[config.mk]
export PLATFORM = ihp-sg13g2
export DESIGN_NAME = dtw_word_assembler
export DESIGN_NICKNAME = d
export VERILOG_FILES = /design/src/rtl/dtw_pkg.sv /design/src/rtl/dtw_word_assembler_char_filter.sv /design/src/rtl/dtw_word_assembler.sv
export SDC_FILE = /design/constraint.sdc
export NUM_CORES = 1
export LEC_CHECK = 0
export BUFFER_PORTS_ARGS = -buffer_cell sg13g2_buf_4
export CAP_MARGIN = 40
export CORE_UTILIZATION = 40
export DETAILED_ROUTE_END_ITERATION = 6
export GPL_TIMING_DRIVEN = 0
export PLACE_DENSITY = 0.78
export SYNTH_ARGS = -nofsm -noshare
export SYNTH_HDL_FRONTEND = slang
export SYNTH_SLANG_ARGS = --single-unit
[constraint.sdc]
create_clock -name i_DTW_clk -period 1.5 [get_ports i_DTW_clk]
set_input_delay 0.225 -clock i_DTW_clk [delete_from_list [all_inputs] [get_ports i_DTW_clk]]
set_output_delay 0.225 -clock i_DTW_clk [all_outputs]
set_load 0.01 [all_outputs]
[src/rtl/dtw_pkg.sv]
// Shared types and constants for the DTW gesture-to-word front end.
// Holds character codes, word geometry and state encodings.
package dtw_pkg;

    localparam int CHAR_W    = 8;
    localparam int MAX_CHARS = 15;
    localparam int WORD_W    = CHAR_W * MAX_CHARS;
    localparam int LEN_W     = $clog2(MAX_CHARS + 1);

    localparam logic [CHAR_W-1:0] CH_NUL = 8'h00;
    localparam logic [CHAR_W-1:0] CH_BS  = 8'h08;
    localparam logic [CHAR_W-1:0] CH_SP  = 8'h20;
    localparam logic [CHAR_W-1:0] CH_LF  = 8'h0A;

    typedef enum logic [1:0] {
        S_COLLECT = 2'd0,
        S_START   = 2'd1,
        S_WAIT    = 2'd2,
        S_OUTPUT  = 2'd3
    } asm_state_e;

    typedef enum logic [2:0] {
        CLS_GAP    = 3'd0,
        CLS_LETTER = 3'd1,
        CLS_BS     = 3'd2,
        CLS_TERM   = 3'd3,
        CLS_OTHER  = 3'd4
    } char_cls_e;

    // Matcher state codes, so debug tooling can decode both blocks.
    localparam logic [1:0] DTW_S_IDLE = 2'd0;
    localparam logic [1:0] DTW_S_LOAD = 2'd1;
    localparam logic [1:0] DTW_S_SCAN = 2'd2;
    localparam logic [1:0] DTW_S_DONE = 2'd3;

endpackage

[src/rtl/dtw_word_assembler_char_filter.sv]
// Classifies a raw classifier character and folds lowercase to uppercase.
module dtw_char_filter
    import dtw_pkg::*;
(
    input  logic [CHAR_W-1:0] char_i,
    output char_cls_e         cls_o,
    output logic [CHAR_W-1:0] upper_o
);

    always_comb begin
        cls_o   = CLS_OTHER;
        upper_o = char_i;
        if (char_i == CH_NUL) begin
            cls_o = CLS_GAP;
        end else if (char_i >= 8'h61 && char_i <= 8'h7A) begin
            cls_o   = CLS_LETTER;
            upper_o = char_i - 8'h20;
        end else if (char_i >= 8'h41 && char_i <= 8'h5A) begin
            cls_o = CLS_LETTER;
        end else if (char_i == CH_BS) begin
            cls_o = CLS_BS;
        end else if (char_i == CH_SP || char_i == CH_LF) begin
            cls_o = CLS_TERM;
        end
    end

endmodule

[src/rtl/dtw_word_assembler.sv]
// Builds a packed word from the glove character stream, runs the DTW
// matcher on it and hands the matched (or fallback) word downstream.
module dtw_word_assembler
    import dtw_pkg::*;
#(
    parameter int TIMEOUT_CYCLES = 4096
) (
    input  logic              i_DTW_clk,
    input  logic              i_DTW_rst_n,
    input  logic              i_char_valid,
    input  logic [CHAR_W-1:0] i_char,
    output logic              o_char_ready,
    output logic              o_DTW_start,
    output logic [WORD_W-1:0] o_DTW_word,
    input  logic              i_DTW_finish,
    input  logic [WORD_W-1:0] i_DTW_result,
    output logic              o_result_valid,
    output logic [WORD_W-1:0] o_result_word,
    input  logic              i_result_ready,
    output logic [LEN_W-1:0]  o_length,
    output logic              o_overflow,
    output logic              o_timeout,
    output logic [1:0]        o_state
);

    localparam int CNT_W = $clog2(TIMEOUT_CYCLES);

    asm_state_e state_q, state_d;
    logic [MAX_CHARS-1:0][CHAR_W-1:0] buf_q, buf_d;
    logic [LEN_W-1:0]  len_q, len_d;
    logic [CHAR_W-1:0] last_q, last_d;
    logic              lastv_q, lastv_d;
    logic              ovf_q, ovf_d;
    logic [CNT_W-1:0]  cnt_q, cnt_d;
    logic [WORD_W-1:0] res_q, res_d;
    logic              tmo_q, tmo_d;

    char_cls_e         cls;
    logic [CHAR_W-1:0] upper;

    dtw_char_filter u_filter (
        .char_i  (i_char),
        .cls_o   (cls),
        .upper_o (upper)
    );

    always_ff @(posedge i_DTW_clk or negedge i_DTW_rst_n) begin
        if (!i_DTW_rst_n) begin
            state_q <= S_COLLECT;
            buf_q   <= '0;
            len_q   <= '0;
            last_q  <= '0;
            lastv_q <= 1'b0;
            ovf_q   <= 1'b0;
            cnt_q   <= '0;
            res_q   <= '0;
            tmo_q   <= 1'b0;
        end else begin
            state_q <= state_d;
            buf_q   <= buf_d;
            len_q   <= len_d;
            last_q  <= last_d;
            lastv_q <= lastv_d;
            ovf_q   <= ovf_d;
            cnt_q   <= cnt_d;
            res_q   <= res_d;
            tmo_q   <= tmo_d;
        end
    end

    always_comb begin
        state_d = state_q;
        buf_d   = buf_q;
        len_d   = len_q;
        last_d  = last_q;
        lastv_d = lastv_q;
        ovf_d   = ovf_q;
        cnt_d   = cnt_q;
        res_d   = res_q;
        tmo_d   = tmo_q;
        unique case (state_q)
            S_COLLECT: begin
                // A held gesture repeats its letter; only the first counts.
                if (i_char_valid &&
                    !(cls == CLS_LETTER && lastv_q && upper == last_q)) begin
                    unique case (cls)
                        CLS_GAP: lastv_d = 1'b0;
                        CLS_LETTER: begin
                            last_d  = upper;
                            lastv_d = 1'b1;
                            if (len_q < LEN_W'(MAX_CHARS)) begin
                                buf_d[len_q] = upper;
                                len_d        = len_q + 1'b1;
                            end else begin
                                ovf_d = 1'b1;
                            end
                        end
                        CLS_BS: begin
                            lastv_d = 1'b0;
                            if (len_q != '0) begin
                                buf_d[len_q - 1'b1] = '0;
                                len_d               = len_q - 1'b1;
                            end
                        end
                        CLS_TERM: begin
                            lastv_d = 1'b0;
                            if (len_q != '0) state_d = S_START;
                        end
                        default: ;
                    endcase
                end
            end
            S_START: begin
                cnt_d   = '0;
                state_d = S_WAIT;
            end
            S_WAIT: begin
                if (i_DTW_finish) begin
                    res_d   = i_DTW_result;
                    tmo_d   = 1'b0;
                    state_d = S_OUTPUT;
                end else if (cnt_q == CNT_W'(TIMEOUT_CYCLES - 1)) begin
                    res_d   = buf_q;
                    tmo_d   = 1'b1;
                    state_d = S_OUTPUT;
                end else begin
                    cnt_d = cnt_q + 1'b1;
                end
            end
            S_OUTPUT: begin
                if (i_result_ready) begin
                    buf_d   = '0;
                    len_d   = '0;
                    ovf_d   = 1'b0;
                    lastv_d = 1'b0;
                    state_d = S_COLLECT;
                end
            end
            default: state_d = S_COLLECT;
        endcase
    end

    assign o_char_ready   = (state_q == S_COLLECT);
    assign o_DTW_start    = (state_q == S_START);
    assign o_result_valid = (state_q == S_OUTPUT);
    assign o_DTW_word     = buf_q;
    assign o_result_word  = res_q;
    assign o_length       = len_q;
    assign o_overflow     = ovf_q;
    assign o_timeout      = tmo_q;
    assign o_state        = state_q;

endmodule

# Yosys cells after proc, flatten, opt, wreduce, memory -nomap -nowiden
# Index checks and enable logic that the tools add are counted.
# W data, S select, Z words.
[word_totals] ff_bits=269 input_bits=133 out_inout_bits=251 word_cells=132
[op_classes] addsub=4 n_lt_le_gt_ge=9 eq_ne=24 muxes=46 bitwise=2 reduce_logical=24
[op_table] cell="$mux W120" count=6
[op_table] cell="$pmux W120 S2" count=2
[op_table] cell="$and A120 B120 Y120" count=1
[op_table] cell="$bwmux W120" count=1
[op_table] cell="$not A120 Y120" count=1
[op_table] cell="$demux W8 S4" count=2
[op_table] cell="$mux W8" count=4
[op_table] cell="$mux W12" count=2
[op_table] cell="$pmux W12 S2" count=1
[op_table] cell="$eq A8 B4 Y1 const B" count=2
[op_table] cell="$ge A8 B7 Y1 const B" count=2
[op_table] cell="$le A8 B7 Y1 const B" count=2
[op_table] cell="$mux W4" count=4
[op_table] cell="$pmux W4 S2" count=2
[op_table] cell="$mux W3" count=5
[op_table] cell="$add A12 B1 Y12 const B" count=1
[op_table] cell="$eq A12 B12 Y1 const B" count=1
[op_table] cell="$mux W2" count=6
[op_table] cell="$lt A4 B5 Y1 const B" count=2
[op_table] cell="$ne A2 B1 Y1 const B" count=5
[op_table] cell="$reduce_and A5 Y1" count=2
[op_table] cell="$eq A8 B6 Y1 const B" count=1
[op_table] cell="$eq A8 B8 Y1" count=1
[op_table] cell="$ge A4 B1 Y1 const B" count=2
[op_table] cell="28 further kinds" count=51

# Longest topological paths before layout
# Gate-level depths: netlist of the first run.
[logic_depth] word_depth=14 ltp_mapped=11 ltp_nobuf=7

# By module
# A second synthesis of the first run with hierarchy kept.
[hier_totals] cells_unflattened=1389 area_unflattened_um2=23813.8
[modules_own_cells] module="dtw_word_assembler" instances=1 cells_per_inst=1363 area_per_inst_um2=23574.3 seq_area_each_um2=13178.0
[modules_own_cells] module="dtw_char_filter" instances=1 cells_per_inst=26 area_per_inst_um2=239.5 seq_area_each_um2=0.0

# Least setup slack after synthesis of the first run
# OpenSTA, ideal clock, no wires.
[synth_path] path_kind="input -> register" startpoint="in i_char[0]" endpoint="reg buf_q, in the netlist o_DTW_word[100]" setup_time_ps=131 t_arrival_ps=1354 required_ps=1369 path_slack_ps=15 cell_stages=10 path_buffers=4 path_cell_list="buf_8 nor4_2 and4_1 buf_2 or4_1 and4_1 buf_8 buf_2 nand4_1 o21ai_1"
[synth_between] elab_chain_len=14 word_cells_on_any_way=36 classes_between="1 x add/sub; 4 x order compare; 10 x eq/ne; 12 x mux; 9 x reduce/logical"
[synth_lines] item="from (decl)" line_no="dtw_word_assembler.sv:11" source="input logic [CHAR_W-1:0] i_char,"
[synth_lines] item="branches (longest 14 deep; another with $ge A8 B7 Y1)"
[synth_lines] item="to (signal assigned)" line_no="dtw_word_assembler.sv:60" source="buf_q <= buf_d;"
[synth_lines] item="to (decl)" line_no="dtw_word_assembler.sv:29" source="logic [MAX_CHARS-1:0][CHAR_W-1:0] buf_q, buf_d;"
# Parallel ways; which one is timed is not known. The select of a mux whose other input is x is not followed.
# A chain may end at the register's enable or synchronous reset.

# Worst setup path after layout of the first run
[layout_path] startpoint="reg len_q[1], in the netlist o_length[1]" endpoint="reg buf_q, in the netlist o_DTW_word[42]"
[layout_between] elab_chain_len=11 word_cells_on_any_way=24 classes_between="1 x add/sub; 5 x order compare; 2 x eq/ne; 10 x mux; 2 x bitwise; 4 x reduce/logical"
[layout_lines] item="from (decl)" line_no="dtw_word_assembler.sv:30" source="logic [LEN_W-1:0] len_q, len_d;"
[layout_lines] item="from (signal assigned)" line_no="dtw_word_assembler.sv:61" source="len_q <= len_d;"
[layout_lines] item="$sub A4 B1 Y4" line_no="dtw_word_assembler.sv:101" source="buf_d[len_q - 1'b1] = '0;"
[layout_lines] item="$lt A4 B5 Y1 (implied by the code) / $ge A4 B1 Y1 (equally long branches)" line_no="dtw_word_assembler.sv:101"
[layout_lines] item="$logic_and A1 B1 Y1 (implied by the code)" line_no="dtw_word_assembler.sv:101"
[layout_lines] item="$mux W8 (implied by the code)" line_no="dtw_word_assembler.sv:101"
[layout_lines] item="$demux W8 S4" line_no="dtw_word_assembler.sv:101"
[layout_lines] item="$not A120 Y120 (no line)"
[layout_lines] item="$and A120 B120 Y120 (no line)"
[layout_lines] item="$mux W120" line_no="dtw_word_assembler.sv:100" source="if (len_q != '0) begin"
[layout_lines] item="$pmux W120 S2" line_no="dtw_word_assembler.sv:86" source="unique case (cls)"
[layout_lines] item="$mux W120" line_no="dtw_word_assembler.sv:84" source="if (i_char_valid &&"
[layout_lines] item="$pmux W120 S2" line_no="dtw_word_assembler.sv:81" source="unique case (state_q)"
# Several ways; a longest one is shown, not always the timed one. The select of a mux whose other input is x is not followed.

==> results of run 1 <==
==> per-layer routing <==
| metal | share of wire, % | track usage (%) | routed length (µm) | vias up |
|---|---|---|---|---|
| Metal1 | - | - | - | 6467 |
| Metal2 | 48 | 30.5 | 38900 | 6694 |
| Metal3 | 46 | 21.9 | 37500 | 615 |
| Metal4 | 6.1 | 1.06 | 4960 | 14 |
| Metal5 | 0.15 | 0 | 123 | - |
==> sequential cells by signal, indices dropped and copies added, names as in the netlist <==
register,flops
lastv_q,1
last_q,8
cnt_q,12
o_DTW_word,120
o_length,4
o_state,2
o_result_word,120
o_timeout,1
o_overflow,1
==> cells by family after synthesis <==
kind of cell / count (synthesis) / synth area share [%]
flip-flops: 269 / 56.0
XOR/XNOR: 8 / 0.493
multiplexers: 6 / 0.463
AND/OR/NAND/NOR: 493 / 18.1
AO/OA/AOI/OAI: 420 / 16.8
buffers and inverters: 218 / 8.16
==> area by class of cell <==
class,instances,share of cell area [%]
plain buffers,107,4.88
clock buffers,50,5.68
inverters,99,1.53
multi-input cells,927,25.0
flip-flops and latches,269,36.5
repair buffers,670,26.4
==> what timing repair did <==
item	4_1_cts	5_1_grt
endpoints found under the setup margin	264	242
setup buffers	104	53
pin swaps	50	33
gates resized for setup	172	231
==> tightest hold or removal path: stages <==
cell and delay [ns]:
buf_8 0.06, nand4_1 0.04, o21ai_1 0.04
==> per-stage QoR <==
step	power, mW	setup TNS, ns
after floorplan	18.5	0
after global placement	23.5	-212.79
after global routing	35.3	-23.15
final	34.2	-11.78
after CTS	32.2	-3.14
after detailed placement	24.2	-211.68
==> worst paths after layout <==
kind                            slack (ns)  depth (start not counted)           endpoint   startpoint
min in group asynchronous             0.29                          2   o_result_word[7]  i_DTW_rst_n
worst min register to register        0.28                          1          last_q[5]    last_q[5]
worst min-delay path                   0.1                          3     o_DTW_word[32]    i_char[0]
max in group asynchronous             0.18                          6  o_result_word[83]  i_DTW_rst_n
worst max-delay path                 -0.17                         13     o_DTW_word[42]  o_length[1]
worst max register to register       -0.17                         13     o_DTW_word[42]  o_length[1]
==> power by group through the flow <==
stage	logic, mW	clock network (mW)	registers (mW)
3_3_place_gp	9.07	0	14.4
6_report	13.0	6.63	14.5
3_5_place_dp	9.73	0	14.4
4_1_cts	11.1	6.59	14.5
2_1_floorplan	3.77	0	14.7
5_1_grt	13.7	6.88	14.7
==> placed cells by master, fill, tap and decap left out, types with 8 or more instances in the layout <==
| cell | Yosys | final |
|---|---|---|
| inv_1 | 98 | 98 |
| nor2b_1 | 77 | 72 |
| buf_2 | 22 | 41 |
| buf_8 | 22 | 72 |
| a22oi_1 | 11 | 11 |
| a21oi_1 | 253 | 180 |
| dfrbpq_2 | 0 | 10 |
| nor2_1 | 228 | 211 |
| a21oi_2 | 15 | 88 |
| nand2_1 | 22 | 15 |
| nand2b_1 | 18 | 16 |
| o21ai_1 | 133 | 133 |
| buf_1 | 59 | 228 |
| nand3_1 | 10 | 10 |
| and2_1 | 8 | 8 |
| buf_4 | 16 | 403 |
| dfrbpq_1 | 269 | 259 |
| nor3_1 | 18 | 11 |
| buf_16 | 0 | 83 |
| nand4_1 | 89 | 89 |
| nor2_2 | 0 | 17 |
==> run_results.csv, run 1 <==
group,metric,value,unit
outcome,status,"finished, violations left",
outcome,violations,"setup timing",
clock_network,numCtsBuffers,43,
power_and_ir_drop,ir_drop,18.7,mV
sta,finalCritPeriodShare,111,%
sta,setup_violations,140,
place,numPortBuffers,377,
place,dp_worst_setup_slack,-1.20,ns
critical_path,slowest_delay,0.21,ns
clock_network,cts_sinks,269,
synth,ys.flop_type,"dfrbpq_1",
synth,synth_top_cell_area_share,56.0,%
floorplan,fp-row-count,63,
global_routing,grt_max_degree,9,
min_path,holdCritPathClass,"input pin to flip-flop",
power_and_ir_drop,switchingPower,9.55,mW
sta,slew_violations,0,
place,dpl.hpwl,62100,µm
detailed_routing,drt_iter0_markers,924,
floorplan,die_y,278,µm
detailed_routing,viasPerCell,6.50,
clock_network,clk_pin_slew_worst_paths,0.03,ns
flow_run,drv_cap,0,
synth,synth_top_area_cell,"dfrbpq_1",
floorplan,initial_utilization,40.9,%
sta,tightest_slew,0.343,ns
layout,drive_above_1_share,35.0,%
power_and_ir_drop,p_int,24.6,mW
global_routing,grt_use_total,13.1,%
synth,ys_ff_latch,269,
synth,yosysWarnings,1,
place,dp_cells,1952,
detailed_routing,first_pass_iters,4,
critical_path,arrival,1.85,ns
clock_network,cts_tree,"done",
layout,seqCellArea,0.0132,mm²
synth,syn_area_per_cell,16.6,µm²
sta,fin_crit,1.67,ns
critical_path,endpoint_kind,"flip-flop",
detailed_routing,routed_wl,81500,µm
critical_path,cp_max_fo,8,
layout,syn_to_final_growth,53.5,%
floorplan,die_w,278,µm
layout,multiInputGateArea,0.00904,mm²
synth,synth_nets,1547,
place,post_dp_cell_area,0.0302,mm²
critical_path,path_common_cell,"buf_8",
critical_path,worst_ep_required_time,1.68,ns
detailed_routing,drc_errors,0,
power_and_ir_drop,sw_frac_of_total,27.9,%
floorplan,io_pins,384,
layout,finalInstanceArea,0.0361,mm²
sta,fin_hold_ws,0.0991,ns
critical_path,critPathKind,"flip-flop to flip-flop",
global_routing,first_global_vias,13800,
critical_path,critPathSlowestCell,"dfrbpq_2",
critical_path,start_kind,"flip-flop",
sta,max_clock_freq,599,MHz
clock_network,cts.path.max_buffers,3,
synth,synthesis.area,0.0235,mm²
power_and_ir_drop,pwr-share-seq,42.5,%
sta,drv_fanout,0,
floorplan,coreArea,0.0576,mm²
global_routing,grt_pass1_wl,113000,µm
clock_network,worstSkewPairLatency,0.32,ns
critical_path,worst-path-buf-inv,7,
power_and_ir_drop,pwr-share-comb,38.1,%
critical_path,crit_path_cell_trace,"buf_8 > buf_16 > nand4_1 > nor3_1 > a22oi_1 > buf_2 > nand4_1 > buf_4 > buf_8 > buf_16 > a21oi_2 > buf_8 > o21ai_1",
place,place.gp.congestion,0.598,
power_and_ir_drop,pwr-share-clk,19.4,%
synth,synth_cell_types,33,
sta,relSlewSlack,86.3,%
power_and_ir_drop,power_density,947,mW/mm²
floorplan,floorplan.tapcells,0,
clock_network,holdBufCountCts,0,
layout,layout.cells.non_filler,2122,
detailed_routing,wl_per_cell,38.4,µm
layout,num-fill-cells,2710,
synth,yosysMostFrequentCell,"dfrbpq_1",
floorplan,die_area,0.0771,mm²
sta,finalWorstSetupSlack,-0.170,ns
synth,seq_area_frac_synth,56.0,%
layout,final_util,62.7,%
sta,rsz0062_at_grt,"true",
global_routing,antenna_found_initial,0,
power_and_ir_drop,p_leak,1730,nW
layout,nets,2250,
clock_network,htree_levels,3,
synth,synth_common_cells,"269 x dfrbpq_1, 253 x a21oi_1, 228 x nor2_1",
detailed_routing,num_vias,13800,
global_routing,overflow,0,
synth,synth_cells,1414,
layout,num_antenna_cells,0,
synth,ys_top_cells_by_area,"dfrbpq_1 56%, a21oi_1 9.8%, nor2_1 7.0%",
detailed_routing,ant_nets,0,
critical_path,path_delay_family,"buffers and inverters",
sta,clock_skew,0.0142,ns
clock_network,root_buffer,"buf_8",
sta,hold_violations,0,
(Power assumes the default switching activity.)
==> inputs of run 2 (changes only) <==
--- a/config.mk
+++ b/config.mk
@@ -5,12 +5,14 @@
 export SDC_FILE = /design/constraint.sdc
 export NUM_CORES = 1
 export LEC_CHECK = 0
+export ABC_AREA = 1
 export BUFFER_PORTS_ARGS = -buffer_cell sg13g2_buf_4
-export CAP_MARGIN = 40
+export CAP_MARGIN = 15
+export CORE_MARGIN = 20
 export CORE_UTILIZATION = 40
 export DETAILED_ROUTE_END_ITERATION = 6
 export GPL_TIMING_DRIVEN = 0
-export PLACE_DENSITY = 0.78
+export PLACE_DENSITY = 0.76
 export SYNTH_ARGS = -nofsm -noshare
 export SYNTH_HDL_FRONTEND = slang
 export SYNTH_SLANG_ARGS = --single-unit
==> run 2 against run 1 <==
Net effect:
- the flow still finishes with violations (setup timing)
- clock power grew 0.9%
- count of clock-buffer cells in the layout is the same
- clock skew is essentially flat
- die area grew 16%
- via count grew 15%
==> run_results.csv, run 2 <==
group,metric,value,unit
sta,slew_violations,0,
floorplan,io_pins,384,
critical_path,ff2ff_path_depth,17,
sta,setup_violations,258,
detailed_routing,ant_nets,0,
critical_path,critPathSlowestCell,"dfrbpq_2",
floorplan,die_y,299,µm
floorplan,floorplan.tapcells,0,
critical_path,slowest_delay,0.20,ns
place,dpl.hpwl,70200,µm
outcome,status,"finished, violations left",
sta,max_clock_freq,568,MHz
sta,drv_fanout,0,
critical_path,crit_path_cell_trace,"inv_4 > nor4_2 > nand2_2 > nor2_2 > nand2_2 > nor2_2 > nand2_2 > nor2_2 > nand2_2 > nand2_2 > nand2_2 > buf_16 > buf_1 > buf_8 > buf_8 > buf_16 > mux2_1",
synth,yosysWarnings,1,
synth,yosysMostFrequentCell,"nand2_1",
critical_path,reg2reg_from,"cnt_q[3]",
global_routing,first_global_vias,15500,
critical_path,critPathKind,"flip-flop to flip-flop",
synth,ys_top_cells_by_area,"dfrbpq_1 49%, nand2_1 14%, o21ai_1 8.9%",
synth,synth_comb_area_leader,"simple AND/OR/NAND/NOR gates",
sta,hold_violations,0,
power_and_ir_drop,fin_total_pwr,35.8,mW
synth,synth_simple_gate_area_share,23.5,%
min_path,holdCritPathClass,"input pin to flip-flop",
clock_network,htree_levels,3,
clock_network,clk_pin_slew_worst_paths,0.03,ns
detailed_routing,dr_wl_metal3,41200,µm
critical_path,cp_max_fo,8,
detailed_routing,drt_iter0_markers,1140,
synth,synth_compound_area_share,10.2,%
layout,num-fill-cells,3195,
sta,tightest_slew,0.343,ns
synth,ys.flop_type,"dfrbpq_1",
floorplan,coreArea,0.0654,mm²
critical_path,endpoint,"o_result_word[46]",
layout,drive_above_1_share,35.2,%
global_routing,overflow,0,
synth,synth_cells,1771,
critical_path,path_common_cell,"nand2_2",
clock_network,cts_sinks,269,
power_and_ir_drop,power_density,892,mW/mm²
floorplan,die_area,0.0892,mm²
global_routing,grt_use_total,13.2,%
detailed_routing,wl_metal2,46400,µm
clock_network,numCtsBuffers,43,
layout,num_antenna_cells,0,
synth,ys_ff_latch,269,
sta,rsz0062_at_grt,"true",
sta,finalCritPeriodShare,117,%
layout,layout_common_cells,"422 x buf_4, 371 x nand2_1, 264 x o21ai_1, 257 x dfrbpq_1, 213 x buf_1",
clock_network,cts_tree,"done",
critical_path,start_kind,"flip-flop",
critical_path,worstSetupStartpoint,"cnt_q[3]",
synth,synth_nets,1904,
sta,fin_crit,1.76,ns
place,numPortBuffers,381,
place,post_dp_cell_area,0.0335,mm²
floorplan,initial_utilization,40.9,%
layout,nets,2624,
layout,final_util,61.4,%
layout,finalInstanceArea,0.0402,mm²
layout,layout.cells.non_filler,2496,
floorplan,die_w,299,µm
global_routing,grt_pass1_wl,131000,µm
synth,synthesis.area,0.0268,mm²
critical_path,reg2reg_to,"o_result_word[46]",
sta,relSlewSlack,86.3,%
detailed_routing,dr_wl_metal4,5480,µm
detailed_routing,first_pass_iters,5,
sta,finalWorstSetupSlack,-0.260,ns
sta,fin_tns_setup,-40.96,ns
synth,synthMuxAreaShare,7.93,%
detailed_routing,viasPerCell,6.33,
clock_network,worstSkewPairLatency,0.32,ns
detailed_routing,wl_per_cell,37.4,µm
clock_network,cts.path.max_buffers,3,
detailed_routing,routed_wl,93300,µm
sta,clock_skew,0.0143,ns
place,place.gp.congestion,0.583,
clock_network,root_buffer,"buf_8",
synth,synth_cell_types,31,
power_and_ir_drop,p_leak,1990,nW
flow_run,drv_cap,0,
synth,synth_common_cells,"530 x nand2_1, 269 x dfrbpq_1, 264 x o21ai_1",
layout,final_common_cell,"buf_4",
global_routing,antenna_found_initial,0,
synth,syn_area_per_cell,15.1,µm²
synth,synth_xor_area_share,0.108,%
synth,synth_top_area_cell,"dfrbpq_1",
critical_path,arrival,1.95,ns
synth,seq_area_frac_synth,49.2,%
floorplan,fp-row-count,67,
global_routing,grt_max_degree,9,
detailed_routing,drc_errors,0,
place,dp_cells,2304,
detailed_routing,num_vias,15800,
clock_network,holdBufCountCts,0,
critical_path,endpoint_kind,"flip-flop",
critical_path,worst_ep_required_time,1.69,ns
power_and_ir_drop,ir_drop,18.4,mV
layout,syn_to_final_growth,50.1,%
synth,synth_top_cell_area_share,49.2,%
critical_path,reg2reg_setup_slack,-0.26,ns
outcome,violations,"setup timing",
==> run 2: worst min-delay path by stage <==
stage                       to  cells past startpoint  slack [ns]           start
global route        o_overflow                      2        0.02  i_result_ready
CTS                 o_overflow                      2        0.04  i_result_ready
floorplan            last_q[5]                      1        0.26       last_q[5]
detailed placement   last_q[5]                      1        0.27       last_q[5]
finish              o_overflow                      2        0.06  i_result_ready
global placement    o_overflow                      2        0.27      o_overflow
==> run 2: logic make-up (layout without fill, tap and decap cells) <==
family | after synthesis | count (layout)
xor gates and xnor gates | 2 | 2
DFF | 269 | 269
AOI/OAI and AO/OA | 298 | 298
buffers and inverters | 287 | 1012
and+or+nand+nor | 798 | 798
muxes | 117 | 117
==> run 2: area by class of cell <==
type	instances	area, µm²	share of cell area, %
flip-flops and latches	269	13200	32.9
multi-input cells	1215	11900	29.6
repair buffers	689	10400	25.8
clock buffers	50	2050	5.10
plain buffers	103	1670	4.16
inverters	170	992	2.47
==> run 2: metrics by stage <==
step                setup WS [ns]  hold slack (ns)
floorplan                 -0.0441            0.257
global placement           -0.853            0.275
detailed placement          -1.24            0.274
CTS                        -0.300           0.0432
global route               -0.370           0.0247
finish                     -0.260           0.0579
==> run 2: critical path: cells and delay by family, from the launching register on <==
| family | cells | cell delay (ns) |
|---|---|---|
| simple gates | 10 | 0.83 |
| mux | 1 | 0.13 |
| buf+inv | 6 | 0.47 |
| flops | 1 | 0.20 |
==> run 2: repair_timing <==
action,4_1_cts,5_1_grt
pin swaps,101,67
setup buffers,159,38
endpoints found under the setup margin,265,268
gates resized for setup,389,180
gates cloned,0,0
==> run 2: routing by layer <==
layer   track usage [%]  part of all wire, %
Metal2             32.6                   50
Metal3             20.8                   44
Metal4            0.461                  5.9
Metal5                0                 0.16
==> run 2: report_power, final <==
group | switching (mW) | internal, mW
sequential | 1.09 | 12.9
combinational | 6.80 | 8.39
clock | 2.34 | 4.35
==> inputs of run 3 (changes only) <==
--- a/config.mk
+++ b/config.mk
@@ -12,7 +12,8 @@
 export CORE_UTILIZATION = 40
 export DETAILED_ROUTE_END_ITERATION = 6
 export GPL_TIMING_DRIVEN = 0
-export PLACE_DENSITY = 0.76
+export MAX_ROUTING_LAYER = Metal4
+export PLACE_DENSITY = 0.74
 export SYNTH_ARGS = -nofsm -noshare
 export SYNTH_HDL_FRONTEND = slang
 export SYNTH_SLANG_ARGS = --single-unit
==> constraint.sdc (replaced) <==
create_clock -name i_DTW_clk -period 1.8 [get_ports i_DTW_clk]
set_input_delay 0.27 -clock i_DTW_clk [delete_from_list [all_inputs] [get_ports i_DTW_clk]]
set_output_delay 0.27 -clock i_DTW_clk [all_outputs]
set_load 0.01 [all_outputs]
==> run 3 against run 2 <==
Net effect:
- the run now ends clean
- final area shrank 9.0%
- worst setup slack gained 0.29 ns
- first-iteration DRC count shrank 18%
- via count shrank 4.6%
- critical path depth grew 3
- cell count shrank 3.9%
- sequential share of layout area grew 3.2 points
- combinational power shrank 38%
- die area is the same
- wire length shrank 6.7%
- clock power shrank 18%
- global-route usage grew 3.9 points
- highest routed layer is now Metal4
==> run_results.csv, run 3 (synthesis gave the netlist of run 2 again) <==
group,metric,value,unit
layout,num-fill-cells,3491,
global_routing,overflow,0,
min_path,holdCritPathClass,"input pin to flip-flop",
clock_network,numCtsBuffers,43,
clock_network,cts_sinks,269,
layout,syn_to_final_growth,36.6,%
sta,clock_skew,0.0133,ns
floorplan,initial_utilization,40.9,%
place,place.gp.congestion,0.750,
layout,drive_above_1_share,25.3,%
layout,num_antenna_cells,0,
layout,nets,2526,
layout,finalInstanceArea,0.0365,mm²
detailed_routing,num_vias,15100,
layout,final_common_cell,"nand2_1",
clock_network,clk_pin_slew_worst_paths,0.03,ns
detailed_routing,wl_per_cell,36.3,µm
sta,fin_crit,1.77,ns
floorplan,coreArea,0.0654,mm²
place,numPortBuffers,381,
layout,seqCellArea,0.0132,mm²
global_routing,grt_max_degree,11,
global_routing,first_global_vias,14900,
layout,multiInputGateArea,0.0112,mm²
place,dp_cells,2306,
detailed_routing,routed_wl,87000,µm
global_routing,grt_use_total,17.1,%
detailed_routing,drc_errors,0,
floorplan,floorplan.tapcells,0,
detailed_routing,drt_iter0_markers,935,
detailed_routing,ant_nets,0,
clock_network,htree_levels,3,
critical_path,arrival,1.95,ns
power_and_ir_drop,fin_total_pwr,26.5,mW
critical_path,critPathKind,"input pin to flip-flop",
clock_network,worstSkewPairLatency,0.31,ns
critical_path,endpoint_kind,"flip-flop",
sta,rsz0062_at_grt,"true",
sta,relSlewSlack,87.6,%
min_path,min_from,"i_result_ready",
floorplan,io_pins,384,
sta,tightest_slew,0.310,ns
layout,layout.cells.non_filler,2398,
floorplan,fp-row-count,67,
sta,setup_violations,0,
floorplan,die_area,0.0892,mm²
critical_path,worst_ep_required_time,1.99,ns
layout,layout_common_cells,"526 x nand2_1, 403 x buf_4, 267 x dfrbpq_1, 264 x o21ai_1, 182 x buf_1",
sta,finalCritPeriodShare,98.2,%
power_and_ir_drop,p_leak,2110,nW
sta,max_clock_freq,566,MHz
detailed_routing,first_pass_iters,5,
clock_network,root_buffer,"buf_8",
clock_network,cts_tree,"done",
outcome,status,"complete, no violations",
critical_path,reg2reg_from,"cnt_q[1]",
sta,drv_fanout,0,
clock_network,cts.path.max_buffers,3,
global_routing,antenna_found_initial,0,
place,post_dp_cell_area,0.0334,mm²
floorplan,die_y,299,µm
sta,hold_violations,0,
critical_path,start_kind,"input pin",
critical_path,worstSetupStartpoint,"i_char[7]",
power_and_ir_drop,ir_drop,23.9,mV
detailed_routing,viasPerCell,6.28,
power_and_ir_drop,power_density,726,mW/mm²
place,dpl.hpwl,69000,µm
critical_path,cp_max_fo,8,
floorplan,die_w,299,µm
sta,slew_violations,0,
global_routing,grt_pass1_wl,123000,µm
flow_run,drv_cap,0,
-- run 3: cell count changes in the layout (fill, tap and decap cells not counted), sizes merged --
cell,change
buf,-98
-- run 3: report_power, final --
part           total [mW]  switching (mW)  internal, mW
sequential           11.6           0.845          10.7
clock                5.49            1.87          3.62
combinational        9.49            4.88          4.61
-- run 3: cell type report --
type | instances | share of cell area [%]
plain buffers | 115 | 4.18
repair buffers | 579 | 20.9
clock buffers | 50 | 5.61
inverters | 170 | 2.58
flip-flops and latches | 269 | 36.1
multi-input cells | 1215 | 30.7
-- run 3: per-layer routing --
layer / vias up / wire length, µm / GRT usage [%]
Metal4: 0 / 4910 / 0.922
Metal2: 7255 / 40700 / 28.6
Metal3: 553 / 41400 / 20.7
Metal1: 7255 / - / -
Metal5: - / 0 / -
-- run 3: through the flow --
step           hold slack, ns  util [%]  worst slack [ns]  TNS (ns)
5_1_grt                0.0824      55.9           -0.0982     -5.78
2_1_floorplan           0.257         -             0.177         0
3_3_place_gp            0.268      49.4            -0.587   -137.39
6_report                0.115      55.9            0.0329         0
3_5_place_dp            0.270      51.1            -0.822   -127.08
4_1_cts                0.0913      54.8          0.000907         0
-- run 3: worst paths after layout --
kind | end | slack [ns] | cells past startpoint
max | o_DTW_word[8] | 0.03 | 20
min | o_overflow | 0.12 | 2
max reg2reg | o_result_word[65] | 0.03 | 17
min reg2reg | last_q[5] | 0.28 | 1
max in group asynchronous | o_result_word[110] | 0.39 | 6
min in group asynchronous | o_DTW_word[114] | 0.75 | 4
-- run 3: critical path, cell delays in order --
cell and delay, ns:
buf_4 0.07, inv_2 0.07, nand3_1 0.09, nor2b_1 0.10, nand2_1 0.07, nand2_1 0.06
nand2_2 0.07, nand2_1 0.06, nand2_1 0.05, nand2_1 0.05, nand2_2 0.07, nand2_1 0.05
nand3_1 0.12, nor2b_2 0.12, buf_8 0.12, buf_8 0.11, buf_8 0.09, buf_2 0.12
nand3_1 0.12, nand2_1 0.07
-- run 3: what timing repair did --
action / 4_1_cts / 5_1_grt
endpoints found under the setup margin: 233 / 230
hold buffers: 0 / 0
resized for setup: 71 / 75
setup buffers: 18 / 25
pin swaps: 12 / 13
